[config.mk]
export PLATFORM = asap7
export DESIGN_NAME = accel_interconnect
export DESIGN_NICKNAME = d
export VERILOG_FILES = /design/src/rtl/accel_pkg.sv /design/src/rtl/accel_event_ctrl.sv /design/src/rtl/accel_interconnect.sv
export SDC_FILE = /design/constraint.sdc
export NUM_CORES = 1
export LEC_CHECK = 0
export ABC_AREA = 1
export BUFFER_PORTS_ARGS = -buffer_cell BUFx2_ASAP7_75t_R
export CAP_MARGIN = 30
export CORE_UTILIZATION = 34
export CORNER = BC
export CTS_CLUSTER_DIAMETER = 10
export DETAILED_ROUTE_END_ITERATION = 7
export SKIP_LAST_GASP = 1
export SLEW_MARGIN = 15
export SYNTH_ARGS = -nofsm -noshare
export SYNTH_HDL_FRONTEND = slang
export SYNTH_HIERARCHICAL = 1
export SYNTH_MINIMUM_KEEP_SIZE = 0
export SYNTH_SLANG_ARGS = --single-unit
[constraint.sdc]
# times in ps, capacitances in fF
create_clock -name clk -period 315 [get_ports clk]
set_input_delay 31.5 -clock clk [delete_from_list [all_inputs] [get_ports clk]]
set_output_delay 31.5 -clock clk [all_outputs]
set_load 1 [all_outputs]
[src/rtl/accel_pkg.sv]
// Shared ids and helpers for the accelerator interconnect and its event controller.
// Latency: n/a (types, constants and constant functions only).
// Backpressure: n/a.
package accel_pkg;

  // Well-known slave slots on the accelerator port. Slot 0 is the internal
  // event controller; the rest are external adapters.
  typedef enum logic [3:0] {
    ACCEL_ID_EVENT    = 4'd0,
    ACCEL_ID_LINE     = 4'd1,
    ACCEL_ID_FILL     = 4'd2,
    ACCEL_ID_SYMBOL   = 4'd3,
    ACCEL_ID_KEYBOARD = 4'd4,
    ACCEL_ID_ALU      = 4'd5,
    ACCEL_ID_SM       = 4'd6,
    ACCEL_ID_FIFO     = 4'd7
  } accel_id_e;

  // Event read data carries a valid flag in its top bit.
  function automatic int unsigned evt_valid_bit(input int unsigned data_width);
    return data_width - 1;
  endfunction

  // Width of an index into n lines (at least one bit).
  function automatic int unsigned idx_width(input int unsigned n);
    return (n > 1) ? $clog2(n) : 1;
  endfunction

endpackage

[src/rtl/accel_event_ctrl.sv]
// Event controller in slot 0: latched, maskable event lines with a lowest-index priority encoder.
// Latency: read data/can_read are combinational from the registers; set/clear/mask updates land on the next clk edge.
// Backpressure: can_read low when no unmasked event is pending; writes are always accepted.
//
// Ports:
//   clk, rst_n        clock, asynchronous active-low reset
//   event_i           single-cycle event pulses, one per line
//   rd_req_i          CPU read on slot 0 (qualified here by can_read)
//   wr_req_i          CPU write on slot 0; loads mask from mask_wr_i
//   mask_wr_i         new mask value
//   can_read_o        an unmasked event is pending
//   read_data_o       {valid, zero pad, lowest pending unmasked index}, 0 when none
module accel_event_ctrl
  import accel_pkg::*;
#(
  parameter int unsigned NUM_EVENTS = 4,
  parameter int unsigned DATA_WIDTH = 16,
  parameter int unsigned EVENT_INIT = 1
) (
  input  logic                  clk,
  input  logic                  rst_n,
  input  logic [NUM_EVENTS-1:0] event_i,
  input  logic                  rd_req_i,
  input  logic                  wr_req_i,
  input  logic [NUM_EVENTS-1:0] mask_wr_i,
  output logic                  can_read_o,
  output logic [DATA_WIDTH-1:0] read_data_o
);

  localparam int unsigned IDX_W   = idx_width(NUM_EVENTS);
  localparam int unsigned VLD_BIT = evt_valid_bit(DATA_WIDTH);
  localparam logic [NUM_EVENTS-1:0] INIT_VEC = NUM_EVENTS'(EVENT_INIT);

  logic [NUM_EVENTS-1:0] pending_q, pending_d;
  logic [NUM_EVENTS-1:0] mask_q, mask_d;
  logic [NUM_EVENTS-1:0] active;
  logic [NUM_EVENTS-1:0] lowest;
  logic [NUM_EVENTS-1:0] clr;
  logic [IDX_W-1:0]      idx;
  logic                  any;

  always_comb begin
    active = pending_q & mask_q;
    any    = |active;

    // Scan high to low so the lowest set bit is the last one written.
    idx = '0;
    for (int k = NUM_EVENTS - 1; k >= 0; k--) begin
      if (active[k]) idx = IDX_W'(k);
    end

    // Isolate the lowest set bit: the one a read consumes.
    lowest = active & (~active + NUM_EVENTS'(1));
    clr    = rd_req_i ? lowest : '0;

    // OR the new events in after the clear so a coincident set wins.
    pending_d = (pending_q & ~clr) | event_i;
    mask_d    = wr_req_i ? mask_wr_i : mask_q;

    read_data_o = '0;
    if (any) begin
      read_data_o[VLD_BIT]     = 1'b1;
      read_data_o[IDX_W-1:0]   = idx;
    end
    can_read_o = any;
  end

  always_ff @(posedge clk or negedge rst_n) begin
    if (!rst_n) begin
      pending_q <= INIT_VEC;
      mask_q    <= '1;
    end else begin
      pending_q <= pending_d;
      mask_q    <= mask_d;
    end
  end

endmodule

[src/rtl/accel_interconnect.sv]
// Accelerator interconnect: decodes accel_id, muxes slave ready/data to the CPU, gates strobes, hosts the event controller and a stall watchdog.
// Latency: data path zero-cycle combinational; stall_irq/stall_id registered (one cycle after the limit-reaching wait cycle).
// Backpressure: the selected slave's can_read/can_write pass straight through; strobes reach a slave only when it is ready.
//
// Ports:
//   clk, rst_n                          clock, asynchronous active-low reset
//   accel_id                            CPU-selected slave slot
//   accel_read_enable/write_enable      CPU transfer strobes
//   accel_write_data                    CPU write data (broadcast on slv_write_data)
//   accel_wait                          CPU stalled on an accelerator op this cycle
//   accel_can_read/can_write/read_data  selected slave status and data back to the CPU
//   slv_can_read/can_write/read_data    per-slave status and data (slot 0 ignored)
//   slv_read_enable/write_enable        gated per-slave strobes (bit 0 tied low)
//   event_in                            event pulses into the slot-0 controller
//   stall_irq, stall_id                 watchdog pulse and the id that stalled
module accel_interconnect
  import accel_pkg::*;
#(
  parameter int unsigned NUM_ACCELS  = 8,
  parameter int unsigned ID_WIDTH    = 4,
  parameter int unsigned DATA_WIDTH  = 16,
  parameter int unsigned NUM_EVENTS  = 4,
  parameter int unsigned EVENT_INIT  = 1,
  parameter int unsigned STALL_LIMIT = 1024
) (
  input  logic                             clk,
  input  logic                             rst_n,
  input  logic [ID_WIDTH-1:0]              accel_id,
  input  logic                             accel_read_enable,
  input  logic                             accel_write_enable,
  input  logic [DATA_WIDTH-1:0]            accel_write_data,
  input  logic                             accel_wait,
  output logic                             accel_can_read,
  output logic                             accel_can_write,
  output logic [DATA_WIDTH-1:0]            accel_read_data,
  input  logic [NUM_ACCELS-1:0]            slv_can_read,
  input  logic [NUM_ACCELS-1:0]            slv_can_write,
  input  logic [NUM_ACCELS*DATA_WIDTH-1:0] slv_read_data,
  output logic [NUM_ACCELS-1:0]            slv_read_enable,
  output logic [NUM_ACCELS-1:0]            slv_write_enable,
  output logic [DATA_WIDTH-1:0]            slv_write_data,
  input  logic [NUM_EVENTS-1:0]            event_in,
  output logic                             stall_irq,
  output logic [ID_WIDTH-1:0]              stall_id
);

  localparam int unsigned CNT_W = $clog2(STALL_LIMIT + 1);
  localparam logic [CNT_W-1:0] CNT_FIRE = CNT_W'(STALL_LIMIT - 1);
  localparam logic [CNT_W-1:0] CNT_SAT  = CNT_W'(STALL_LIMIT);

  // ---------------------------------------------------------------------------
  // Slot 0: event controller
  // ---------------------------------------------------------------------------
  logic                  evt_sel;
  logic                  evt_can_read;
  logic [DATA_WIDTH-1:0] evt_read_data;

  assign evt_sel = (accel_id == ID_WIDTH'(ACCEL_ID_EVENT));

  accel_event_ctrl #(
    .NUM_EVENTS (NUM_EVENTS),
    .DATA_WIDTH (DATA_WIDTH),
    .EVENT_INIT (EVENT_INIT)
  ) u_event_ctrl (
    .clk         (clk),
    .rst_n       (rst_n),
    .event_i     (event_in),
    .rd_req_i    (evt_sel & accel_read_enable),
    .wr_req_i    (evt_sel & accel_write_enable),
    .mask_wr_i   (accel_write_data[NUM_EVENTS-1:0]),
    .can_read_o  (evt_can_read),
    .read_data_o (evt_read_data)
  );

  // ---------------------------------------------------------------------------
  // Decode and mux. Ids at or beyond NUM_ACCELS match nothing and fall
  // through to the all-zero defaults.
  // ---------------------------------------------------------------------------
  always_comb begin
    accel_can_read   = 1'b0;
    accel_can_write  = 1'b0;
    accel_read_data  = '0;
    slv_read_enable  = '0;
    slv_write_enable = '0;

    if (evt_sel) begin
      accel_can_read  = evt_can_read;
      accel_can_write = 1'b1;
      accel_read_data = evt_read_data;
    end

    for (int i = 1; i < NUM_ACCELS; i++) begin
      if (accel_id == ID_WIDTH'(i)) begin
        accel_can_read      = slv_can_read[i];
        accel_can_write     = slv_can_write[i];
        accel_read_data     = slv_read_data[i*DATA_WIDTH +: DATA_WIDTH];
        // A slave only sees a strobe for a transfer it is ready to accept.
        slv_read_enable[i]  = accel_read_enable & slv_can_read[i];
        slv_write_enable[i] = accel_write_enable & slv_can_write[i];
      end
    end
  end

  assign slv_write_data = accel_write_data;

  // Slot 0 of the slave-side inputs belongs to the internal controller.
  logic unused_slot0;
  assign unused_slot0 = ^{slv_can_read[0], slv_can_write[0], slv_read_data[DATA_WIDTH-1:0]};

  // ---------------------------------------------------------------------------
  // Stall watchdog. A wait cycle only extends the run if the id matches the
  // previous cycle's id, so a wait cycle on a freshly changed id restarts the
  // count from zero rather than counting as the first cycle of the run.
  // The counter saturates one past the fire point so the pulse cannot repeat
  // until the run is broken.
  // ---------------------------------------------------------------------------
  logic [ID_WIDTH-1:0] prev_id_q;
  logic [CNT_W-1:0]    cnt_q, cnt_d;
  logic                stall_irq_q, stall_irq_d;
  logic [ID_WIDTH-1:0] stall_id_q, stall_id_d;
  logic                stall_run;

  always_comb begin
    stall_run = accel_wait & (accel_id == prev_id_q);

    if (!stall_run)            cnt_d = '0;
    else if (cnt_q == CNT_SAT) cnt_d = cnt_q;
    else                       cnt_d = cnt_q + CNT_W'(1);

    stall_irq_d = stall_run & (cnt_q == CNT_FIRE);
    stall_id_d  = stall_irq_d ? accel_id : stall_id_q;
  end

  always_ff @(posedge clk or negedge rst_n) begin
    if (!rst_n) begin
      prev_id_q   <= '0;
      cnt_q       <= '0;
      stall_irq_q <= 1'b0;
      stall_id_q  <= '0;
    end else begin
      prev_id_q   <= accel_id;
      cnt_q       <= cnt_d;
      stall_irq_q <= stall_irq_d;
      stall_id_q  <= stall_id_d;
    end
  end

  assign stall_irq = stall_irq_q;
  assign stall_id  = stall_id_q;

endmodule

== Word level (Yosys, flattened, before mapping) ==
Index checks and enable logic that the tools add are counted.
Word-level totals
  word-level logic and storage cells: 92
  register bits: 28
  input port bits: 173
  output and inout port bits: 55
Cells by class
  bitwise logic cells: 24
  eq/ne operators: 11
  mux-type cells: 47
  reduce and logical (&&, ||, !) cells: 2
  add/sub/neg operators: 2
Operator list (count)
  16-bit 2-to-1 mux: 8
  1-bit 2-to-1 mux: 31
  11-bit 2-to-1 mux: 2
  1-bit bitwise AND: 18
  4-bit by 3-bit equality test with 1-bit output (second input constant): 4
  4-bit bitwise AND: 3
  11-bit by 1-bit adder with 11-bit output (second input constant): 1
  11-bit by 10-bit equality test with 1-bit output (second input constant): 1
  11-bit equality test (second input constant): 1
  2-bit 2-to-1 mux: 5
  4-bit by 2-bit equality test with 1-bit output (second input constant): 2
  4-bit inverter: 2
  4-bit by 1-bit adder with 4-bit output (second input constant): 1
  4-bit by 1-bit equality test with 1-bit output (second input constant): 1
  4-bit equality test: 1
  4-bit logical NOT: 1
  4-bit 2-to-1 mux: 1
  4-bit bitwise OR: 1
  4-bit OR reduction: 1
  2-bit inequality test (second input constant): 1

== Longest topological paths before layout ==
Gate-level depths: netlist of the first run.
  depth in word-level cells: 14
  depth in mapped cells: 9
  mapped depth without buffers: 7

== By module ==
Netlist of the first run, hierarchy kept.
By module, submodules not included
  accel_interconnect: area an instance 41.436 µm², cells an instance 411, seq. area each 7.582 µm², instances 1
  accel_event_ctrl: area an instance 7.480 µm², cells an instance 59, seq. area each 3.033 µm², instances 1

== Worst setup path after synthesis of the first run ==
Ideal clock, no wire load.
  kind: register to output
  start: register u_event_ctrl.mask_q[0]
  end: output port accel_read_data[15]
  slack: 126.9 ps
  path buffers: 1
  data required time: 283.5 ps
  stages on the path, launching flop included: 9
  arrival time: 156.6 ps
  cell sequence: DFFASRHQNx1 > NOR2x2 > NOR2x2 > NAND2x1 > BUFx2 > AND3x1 > AOI21x1 > AND2x2 > NAND2x1
On the way
  cells in the longest elaborated chain, start to end: 11
Ends and longest elaborated chain
  start, declared: RTL line accel_event_ctrl.sv:35  | logic [NUM_EVENTS-1:0] mask_q, mask_d;
  start signal, assigned: RTL line accel_event_ctrl.sv:74  | mask_q <= mask_d;
  4-bit bitwise AND: RTL line accel_event_ctrl.sv:43  | active = pending_q & mask_q;
  4-bit OR reduction: RTL line accel_event_ctrl.sv:44  | any = |active;
  named net evt_can_read: RTL line accel_interconnect.sv:55  | logic evt_can_read;
  1-bit 2-to-1 mux: RTL line accel_event_ctrl.sv:61  | if (any) begin
  named net evt_read_data[15]: RTL line accel_interconnect.sv:56  | logic [DATA_WIDTH-1:0] evt_read_data;
  16-bit 2-to-1 mux: RTL line accel_interconnect.sv:86  | if (evt_sel) begin
  16-bit 2-to-1 mux (7 in series): RTL line accel_interconnect.sv:93  | if (accel_id == ID_WIDTH'(i)) begin
  end, declared: RTL line accel_interconnect.sv:35  | output logic [DATA_WIDTH-1:0] accel_read_data,
The timed path passes the listed nets, and every way through them passes these cells.

== Final worst setup path of the first run ==
  start: input port accel_id[2]
  end: output port accel_read_data[12]
On the way
  cells in the longest elaborated chain, start to end: 8
  elaborated cells between the ends (all ways): 14
  those cells by class: eq/ne (7); mux (7)
Ends and longest elaborated chain
  start, declared: RTL line accel_interconnect.sv:28  | input logic [ID_WIDTH-1:0] accel_id,
  4-bit by 1-bit equality test with 1-bit output: RTL line accel_interconnect.sv:93
  16-bit 2-to-1 mux (6 in series): RTL line accel_interconnect.sv:93
  16-bit 2-to-1 mux *: RTL line accel_interconnect.sv:93
Every way passes the cells marked *; elsewhere a longest branch is shown, timed or not.

==> metrics.txt, run 1 <==
status=completed; Cell Pwr Density=5210 nW/µm²; CTS sink count=28; TritonCTS clock tree=built; fraction of layout cells with a size suffix above 1=0.358; max incr delay on CP=38 ps; setup violators final=0; Reg clk slew, reported paths=22 ps; CTS Root Cell=BUFx4; Max Slew Vio Count=0; Synth cell types=34; Detailed Route WL=1380 µm; Post-Route Setup TNS=0 ps; Critical Path End=accel_read_data[12]; Final Hold Vio Count=0; CTS H-Tree Depth=1; final worst path period share=0.802; HP Class=in -> reg; postcts setup bufs=0; DR WL/cell=between 1.5 and 2 µm; most frequent cell after synthesis=NOR2x1; total power=between 300 and 400 µW; Iteration-0 DRC Markers=between 70 and 80; RR Startpoint=cnt_q[0]; minimum clock period=~250 ps; Max Cap Violations=0; Max Fclk=3960 MHz; clock skew=between 2 and 3 ps; post-synthesis async set-or-reset flop share=1.00; crit path max fanout=24; area leader, netlist=DFFASRHQNx1; number of buffers created by CTS=3; first-pass GRT wire length=about 2100 µm; GPL Wtd Cong=0.615; worst r2r dst=stall_id[0]; IO buf count=183; Max stage delay cell, worst path=NAND2x2; CTS Buffer Depth=2; latest clock arrival within the worst-skew pair=roughly 41 ps; CP Data Arrival Time=221 ps; actual slew at the worst max-slew pin=94.6 ps; vias per cell=5.78; Most Frequent Cell on Critical Path=BUFx2; Reg2Reg Depth=6; endpoint class of the critical path=output pin; die extent in y=between 10 and 15 µm; Critical Path Source Type=primary input; Area contributors post-synth=DFFASRHQNx1 (22%), NOR2x1 (16%), AO21x1 (11%); DR vias=4316; # DRC=0; DP HPWL=1140 µm; Mean Syn Cell Area=0.104 µm²; Syn. warnings=33; #FFs+latches synth=28; RSZ-0062 raised after global routing=false; Post-Layout Inst Area=63.8 µm²; Cell Chain, Critical Path=BUFx2 > BUFx2 > NOR2x2 > NAND2x2 > INVx3 > AOI22x1 > AND2x2 > NAND2x1 > BUFx2; DR pass1 iterations=3; flop2flop setup slack=129 ps; P&R area growth vs syn=30.4%; CTS resizes=0; # IOs=228; vias in the first global route=between 4k and 5k; Placed Area=around 63 µm²; initial core utilization=0.345; post-synth top area share=0.217; CP startpoint=accel_id[2]; gr usage total=0.0841; Slew headroom=0.704; Leak=36.8 nW; Die ar.=196 µm²; Synth Instances=470; cell area after synthesis=between 40 and 50 µm²; Synth Flop Type=DFFASRHQNx1; maximum number of pins on one net before global-route repair=29; synth cell count leaders=NOR2x1 (91), INVx1 (74), AO21x1 (62); grt total ovfl=0; WP data required=284 ps; # rows=44; antenna cell count=0; Core Box Area=142 µm²; nets@finish=roughly 830; Peak VDD IR=about 2300 µV; Antenna Violating Nets Remaining=0; Die X-Extent=14.0 µm; critical path class=in -> out; register area share after synthesis=0.217
flip-flops by register name, summed over array words and instances, names as in the netlist:
signal and count:
cnt_q 11, prev_id_q 4, stall_id 4, stall_irq 1
u_event_ctrl/mask_q 4, u_event_ctrl/pending_q 4
placed cells by master (no fill, tap or decap), types with 4 or more instances in the layout:
cell           n
AND2x2        13
TIEHIx1       28
INVx3          5
OAI21x1        9
AO21x1        62
DFFASRHQNx1   28
INVx1         74
NAND2x2        7
NOR3x1         4
TIELOx1       15
BUFx2        190
AND3x1        39
NAND2x1       43
NOR2x1        91
AOI21x1        8
AOI22x1        7
NAND3x1        9
NOR2x2         7
metal layers:
layer	global-route usage	wire [µm]	up-vias
M7	0	0	-
M6	0.000991	0	0
M5	0.0327	94	6
M4	0.0234	159	105
M3	0.164	597	302
M2	0.190	523	2133
M1	-	-	1770
per-stage QoR:
step	setup WS (ps)	util	std cells	hold slack (ps)
6_report	62.4	0.450	747	0.577
5_1_grt	49.5	0.450	747	0.0786
4_1_cts	60.9	0.450	747	0.170
3_5_place_dp	72.9	0.444	736	41.1
3_3_place_gp	71.7	0.444	736	41.0
2_1_floorplan	127	-	509	5.71
worst max-delay path: cells and delay by family:
family                 cells  cell delay [ps]
buffers and inverters      4               69
AOI/OAI and AO/OA          1               15
and+or+nand+nor            4               98
layout make-up:
class | instances | area [µm²]
tap | 88 | 2.57
multi-input combinational | 313 | 30.7
timing repair buffer | 192 | 14.0
clock inverter | 1 | 0.0729
clock buffer | 3 | 0.306
tie | 43 | 1.88
fill | 833 | 78.0
sequential | 28 | 10.6
inverter | 79 | 3.59
power by group:
group / switching (mW) / total [mW] / internal (mW) / leakage (nW)
sequential: 0.00842 / 0.105 / 0.0969 / 3.06
clock: 0.0409 / 0.0658 / 0.0249 / 0.277
combinational: 0.0821 / 0.161 / 0.0791 / 33.5
worst min-delay path by stage:
stage                              start                         to  cells past startpoint
3_5_place_dp   u_event_ctrl/pending_q[0]  u_event_ctrl/pending_q[0]                      1
2_1_floorplan                      rst_n     u_event_ctrl/mask_q[0]                      0
6_report             accel_write_data[0]     u_event_ctrl/mask_q[0]                      2
5_1_grt              accel_write_data[2]     u_event_ctrl/mask_q[2]                      2
4_1_cts              accel_write_data[0]     u_event_ctrl/mask_q[0]                      2
3_3_place_gp   u_event_ctrl/pending_q[0]  u_event_ctrl/pending_q[0]                      1
timing repair:
item	4_1_cts	5_1_grt
hold buffers	7	0
endpoints found under the setup margin	0	0
hold endpoints to repair	7	0
cell families (layout without fill, tap and decap cells):
family                    after synthesis  count (layout)  share of synthesized area
DFF                                    28              28                      0.217
xor gates and xnor gates                5               5                     0.0167
AOI/OAI and AO/OA                      90              90                      0.184
other                                   4              43                    0.00358
and+or+nand+nor                       218             218                      0.428
buffers and inverters                 125             275                      0.151
(Power assumes the default switching activity.)
==> run 2: changes to the inputs <==
PLACE_DENSITY = 0.67   (was not set)
clock period = 230 ps   (was 315 ps; I/O delays follow)
==> run 2 against run 1 <==
  * Via count rose by 5.3%
  * Critical path depth fell by 2
  * Critical endpoint is now accel_can_read
  * Sequential power rose by 34%
  * Global-route usage fell by 0.060 points
  * Clock-buffer cell count rose by 1
  * Hold slack improved by 1.0 ps
  * Clock power rose by 60%
  * Non-clock buffer count rose by 20
==> metrics.txt, run 2 (synthesis gave the netlist of run 1 again) <==
vias per cell=5.93 (+2.6%); GPL Wtd Cong=0.655 (+6.5%); Critical Path Source Type=flop; HP Class=in -> reg; hold path depth=4 (+2); most frequent cells in the layout=BUFx2 (197), NOR2x1 (91), INVx1 (73); Core Box Area=142 µm² (unchanged); CTS sink count=28 (unchanged); Multi-input gate area=30.8 µm² (+0.19%); nets@finish=853 (+2.4%); Cell Pwr Density=7640 nW/µm² (+47%); Final Hold Vio Count=0 (unchanged); Sw Share=0.373 (-0.0225); die extent in y=14.0 µm (unchanged); Biggest register=cnt_q; share of power burned in combinational logic=0.510 (+0.025); non-filler instance count after layout=767 (+2.7%); Max Cap Violations=0 (unchanged); CTS Root Cell=BUFx4; Max Fclk=4420 MHz; actual slew at the worst max-slew pin=104 ps (+9.33 ps); Slew headroom=0.675 (-0.0292); status=completed; RR Startpoint=cnt_q[1]; IO buf count=183 (unchanged); P_sw=187 µW (+43%); CTS Buffer Depth=2 (unchanged); Die X-Extent=14.0 µm (unchanged); TritonCTS clock tree=built; first-pass GRT wire length=2130 µm (-0.47%); Internal=315 µW (+57%); antenna cell count=0 (unchanged); number of buffers created by CTS=3 (unchanged); Worst Hold End=u_event_ctrl/pending_q[0]; placed instance count=739 (+0.41%); DR WL/cell=1.81 µm (-1.5%); # IOs=228 (unchanged); fraction of layout cells with a size suffix above 1=0.380 (+0.0219); WL M3=603 µm (+1.0%); Peak VDD IR=2480 µV (+9.6%); endpoint class of the critical path=output pin; critical path class=reg -> out; Detailed Route WL=1390 µm (+1.2%); Antenna Violating Nets Remaining=0 (unchanged); most common cell after layout, fill and taps aside=BUFx2; Iteration-0 DRC Markers=65 (-16%); Leak=38.5 nW (+4.7%); Max Slew Vio Count=0 (unchanged); P&R area growth vs syn=34.5%; DR vias=4545 (+5.3%); setup violators final=0 (unchanged); maximum number of pins on one net before global-route repair=29 (unchanged); initial core utilization=0.345 (unchanged); max FFs per register=11 (unchanged); Reg2Reg Depth=6 (unchanged); register area=10.6 µm² (unchanged); clock skew=2.26 ps (-0.349 ps); DP HPWL=1150 µm (+1.2%); # rows=44 (unchanged); minimum clock period=226 ps; hold_sp=event_in[0]; grt total ovfl=0 (unchanged); clock power share=0.210 (+0.012); total power=502 µW (+51%); vias in the first global route=4393 (+2.4%); gr usage total=0.0835 (-0.000602); CP Data Arrival Time=203 ps (-18 ps); # DRC=0 (unchanged); Sequential Power Share=0.280 (-0.037); Reg clk slew, reported paths=22 ps (about the same); crit path max fanout=3 (-88%); routed wl M4=217 µm (+36%); final worst path period share=0.983; FILL cells=769 (-7.7%); WP data required=207 ps (-76 ps); WL M2=487 µm (-6.9%); RSZ-0062 raised after global routing=true; CTS H-Tree Depth=1 (unchanged); flop2flop setup slack=44 ps (-85 ps); latest clock arrival within the worst-skew pair=41 ps (about the same); DR pass1 iterations=4 (+1); worst r2r dst=stall_id[3]; Die ar.=196 µm² (unchanged)
==> run 2: cell count changes in the layout (fill, tap and decap cells not counted), sizes merged <==
| cell | previous run | this run |
|---|---|---|
| BUF | 195 | 216 |
| INV | 80 | 79 |
==> run 2: metal layers <==
metal / track usage / up-vias / share of wire
M5: 0.0278 / 2 / 0.059
M4: 0.0315 / 99 / 0.16
M2: 0.187 / 2267 / 0.35
M3: 0.161 / 365 / 0.43
M7: 0 / - / 0
M1: - / 1812 / -
M6: 0.000330 / 0 / 0
==> run 2: area by class of cell <==
| type | count | area share |
|---|---|---|
| Sequential cell | 28 | 0.161 |
| Clock buffer | 4 | 0.00731 |
| Inverter | 79 | 0.0547 |
| Tap cell | 88 | 0.0390 |
| Multi-Input combinational cell | 313 | 0.468 |
| Timing Repair Buffer | 212 | 0.241 |
| Tie cell | 43 | 0.0286 |
==> run 2: power groups by stage <==
stage	clock [mW]	combinational, mW	sequential, mW
floorplan	0	0.144	0.147
global placement	0	0.218	0.148
detailed placement	0	0.221	0.149
CTS	0.107	0.245	0.141
global route	0.113	0.268	0.141
finish	0.105	0.256	0.141
==> run 2: worst max path at each step <==
stage	slack, ps	to	startpoint	cells after the start
after global routing	-3	accel_can_read	u_event_ctrl/pending_q[3]	7
final	4	accel_can_read	u_event_ctrl/pending_q[3]	7
after CTS	1	accel_can_read	u_event_ctrl/mask_q[1]	8
after global placement	28	accel_can_read	accel_id[2]	9
after detailed placement	27	accel_read_data[10]	accel_id[2]	10
after floorplan	50	accel_read_data[15]	u_event_ctrl/mask_q[0]	8
==> run 2: through the flow <==
step | setup TNS, ps | area, µm² | setup WS [ps] | util | hold WS [ps]
final | 0 | 65.8 | 3.88 | 0.464 | 1.62
after global routing | -3.23 | 65.8 | -2.72 | 0.464 | 0.544
after CTS | 0 | 65.3 | 1.10 | 0.461 | 0.695
after detailed placement | 0 | 63.2 | 26.8 | 0.446 | 33.5
after global placement | 0 | 63.2 | 27.6 | 0.446 | 33.6
after floorplan | 0 | 50.6 | 50.4 | - | -2.79
==> run 2: worst max-delay path: stages, from the launching register on <==
cell,delay [ps]
DFFASRHQNx1,51
OA22x2,30
NAND2x2,10
AND3x1,21
AOI21x1,7
AND2x2,17
NAND2x1,10
BUFx2,15
==> run 2: what timing repair did <==
action,CTS,global route
pin swaps,0,6
endpoints found under the hold margin,35,1
setup buffers,7,2
setup endpoints to repair,2,4
gates resized for setup,0,5
hold buffers,14,1
==> run 3: changes to the inputs <==
CORE_ASPECT_RATIO = 0.7   (was not set)
==> run 3 against run 2 <==
  * Routed wire length up 0.50%
  * Worst setup slack better by 0.14 ps
  * Sequential power about the same
  * Hold slack worse by 1.2 ps
  * Die area up 0.39%
  * Critical path type unchanged
==> metrics.txt, run 3 (synthesis gave the netlist of run 1 again) <==
status=completed; latest clock arrival within the worst-skew pair=41 ps (about the same); Final Hold Vio Count=0 (unchanged); Peak VDD IR=3210 µV (+30%); maximum number of pins on one net before global-route repair=29 (unchanged); CTS Root Cell=BUFx4; endpoint class of the critical path=output pin; grt total ovfl=0 (unchanged); FILL cells=773 (+0.52%); CTS H-Tree Depth=1 (unchanged); DR WL/cell=1.86 µm (+2.4%); Slew headroom=0.683 (+0.00778); Post-Layout Inst Area=65.4 µm² (-0.60%); Antenna Violating Nets Remaining=0 (unchanged); nets@finish=855 (+0.23%); gr usage total=0.0840 (+0.000470); antenna cell count=0 (unchanged); final worst path period share=0.983 (about the same); # IOs=228 (unchanged); DR vias=4523 (-0.48%); actual slew at the worst max-slew pin=101 ps (-2.49 ps); most frequent cells in the layout=BUFx2 (195), NOR2x1 (91), INVx1 (74); critical path class=reg -> out; DP HPWL=1160 µm (+1.1%); DR pass1 iterations=2 (-2); setup violators final=0 (unchanged); HP Class=in -> reg; die extent in y=12.0 µm (-14%); Detailed Route WL=1400 µm (+0.50%); WP data required=207 ps (about the same); fraction of layout cells with a size suffix above 1=0.379 (-0.00112); Max Fclk=4430 MHz (about the same); max FFs per register=11 (unchanged); Multi-input gate area=30.7 µm² (-0.19%); CTS Buffer Depth=2 (unchanged); Critical Path Source Type=flop; Worst Hold End=prev_id_q[0]; TritonCTS clock tree=built; crit path max fanout=3 (unchanged); number of buffers created by CTS=3 (unchanged); CTS sink count=28 (unchanged); RSZ-0062 raised after global routing=true; Iteration-0 DRC Markers=67 (+3.1%); flop2flop setup slack=40 ps (-4 ps); Leak=38.8 nW (+0.64%); CP Data Arrival Time=203 ps (about the same); final core occ=0.470 (+0.00612); initial core utilization=0.352 (+0.00666); Placed Area=62.9 µm² (-0.51%); Reg2Reg Depth=6 (unchanged); total power=501 µW (-0.31%); RR Startpoint=cnt_q[0]; GPL Wtd Cong=0.579 (-12%); first-pass GRT wire length=2160 µm (+1.5%); Max Cap Violations=0 (unchanged); hold path depth=2 (-2); # rows=36 (-18%); minimum clock period=226 ps (-0.138 ps); clock skew=2.52 ps (+0.258 ps); Cell Pwr Density=7660 nW/µm² (+0.29%); Reg clk slew, reported paths=22 ps (about the same); P&R area growth vs syn=33.7%; vias in the first global route=4587 (+4.4%); hold_sp=accel_id[0]; # DRC=0 (unchanged); Fin Hold WS=0.418 ps (-1.20 ps); worst r2r dst=stall_id[1]; Core Box Area=139 µm² (-1.9%); share of power burned in combinational logic=0.506 (-0.004); vias per cell=6.01 (+1.4%); Biggest register=cnt_q; IO buf count=183 (unchanged); Internal=315 µW (about the same); P_sw=186 µW (-0.80%); Sequential Power Share=0.282 (+0.002); Sw Share=0.371 (-0.00184); register area=10.6 µm² (unchanged); Die ar.=197 µm² (+0.39%); most common cell after layout, fill and taps aside=BUFx2; Die X-Extent=16.3 µm (+17%); clock power share=0.212 (+0.002); Max Slew Vio Count=0 (unchanged)
## run 3: final cells by class
class,instances,area share
multi-input cells,313,0.470
well taps,72,0.0321
inverters,79,0.0548
tie cells,43,0.0288
flip-flops and latches,28,0.162
clock buffers,4,0.00736
repair buffers,214,0.245
## run 3: worst max-delay path by stage
stage | from | end | slack (ps) | depth (start not counted)
after floorplan | u_event_ctrl/mask_q[0] | accel_read_data[15] | 50 | 8
after global placement | accel_id[2] | accel_can_read | 24 | 9
after detailed placement | accel_id[2] | accel_can_read | 23 | 9
after CTS | u_event_ctrl/mask_q[2] | accel_can_read | 0.06 | 7
after global routing | u_event_ctrl/pending_q[1] | accel_read_data[1] | -2 | 8
final | u_event_ctrl/mask_q[0] | accel_can_read | 4 | 8
## run 3: critical path, stage by stage, from the launching register on
cell	delay (ps)
DFFASRHQNx1	52
NOR2x2	15
NOR2x2	14
NAND2x1	12
AND3x1	23
AOI21x1	8
AND2x2	18
NAND2x1	7
BUFx3	13
## run 3: power groups by stage
stage / Clock [mW] / Combinational (mW) / Sequential [mW]
after floorplan: 0 / 0.144 / 0.147
after global placement: 0 / 0.218 / 0.148
after detailed placement: 0 / 0.220 / 0.148
after CTS: 0.108 / 0.238 / 0.142
after global routing: 0.112 / 0.266 / 0.142
final: 0.106 / 0.253 / 0.141
## run 3: repair_timing
item | 4_1_cts | 5_1_grt
endpoints found under the setup margin | 2 | 3
pin swaps | 0 | 8
hold buffers | 14 | 0
hold endpoints to repair | 35 | 0
setup buffers | 5 | 6
gates cloned | 0 | 0
gates resized for setup | 0 | 2
## run 3: stage by stage
step / setup TNS (ps) / cells / setup slack (ps)
after global placement: 0 / 724 / 24.4
after CTS: 0 / 747 / 0.0570
after detailed placement: 0 / 724 / 23.2
after floorplan: 0 / 509 / 50.4
after global routing: -3.86 / 753 / -2.06
final: 0 / 753 / 4.02
## run 3: per-layer routing
metal,vias up,global-route usage,routed length (µm)
M7,-,0,0
M6,0,0.000320,0
M5,2,0.0486,154
M4,148,0.0324,158
M3,294,0.156,575
M2,2264,0.177,511
M1,1815,-,-
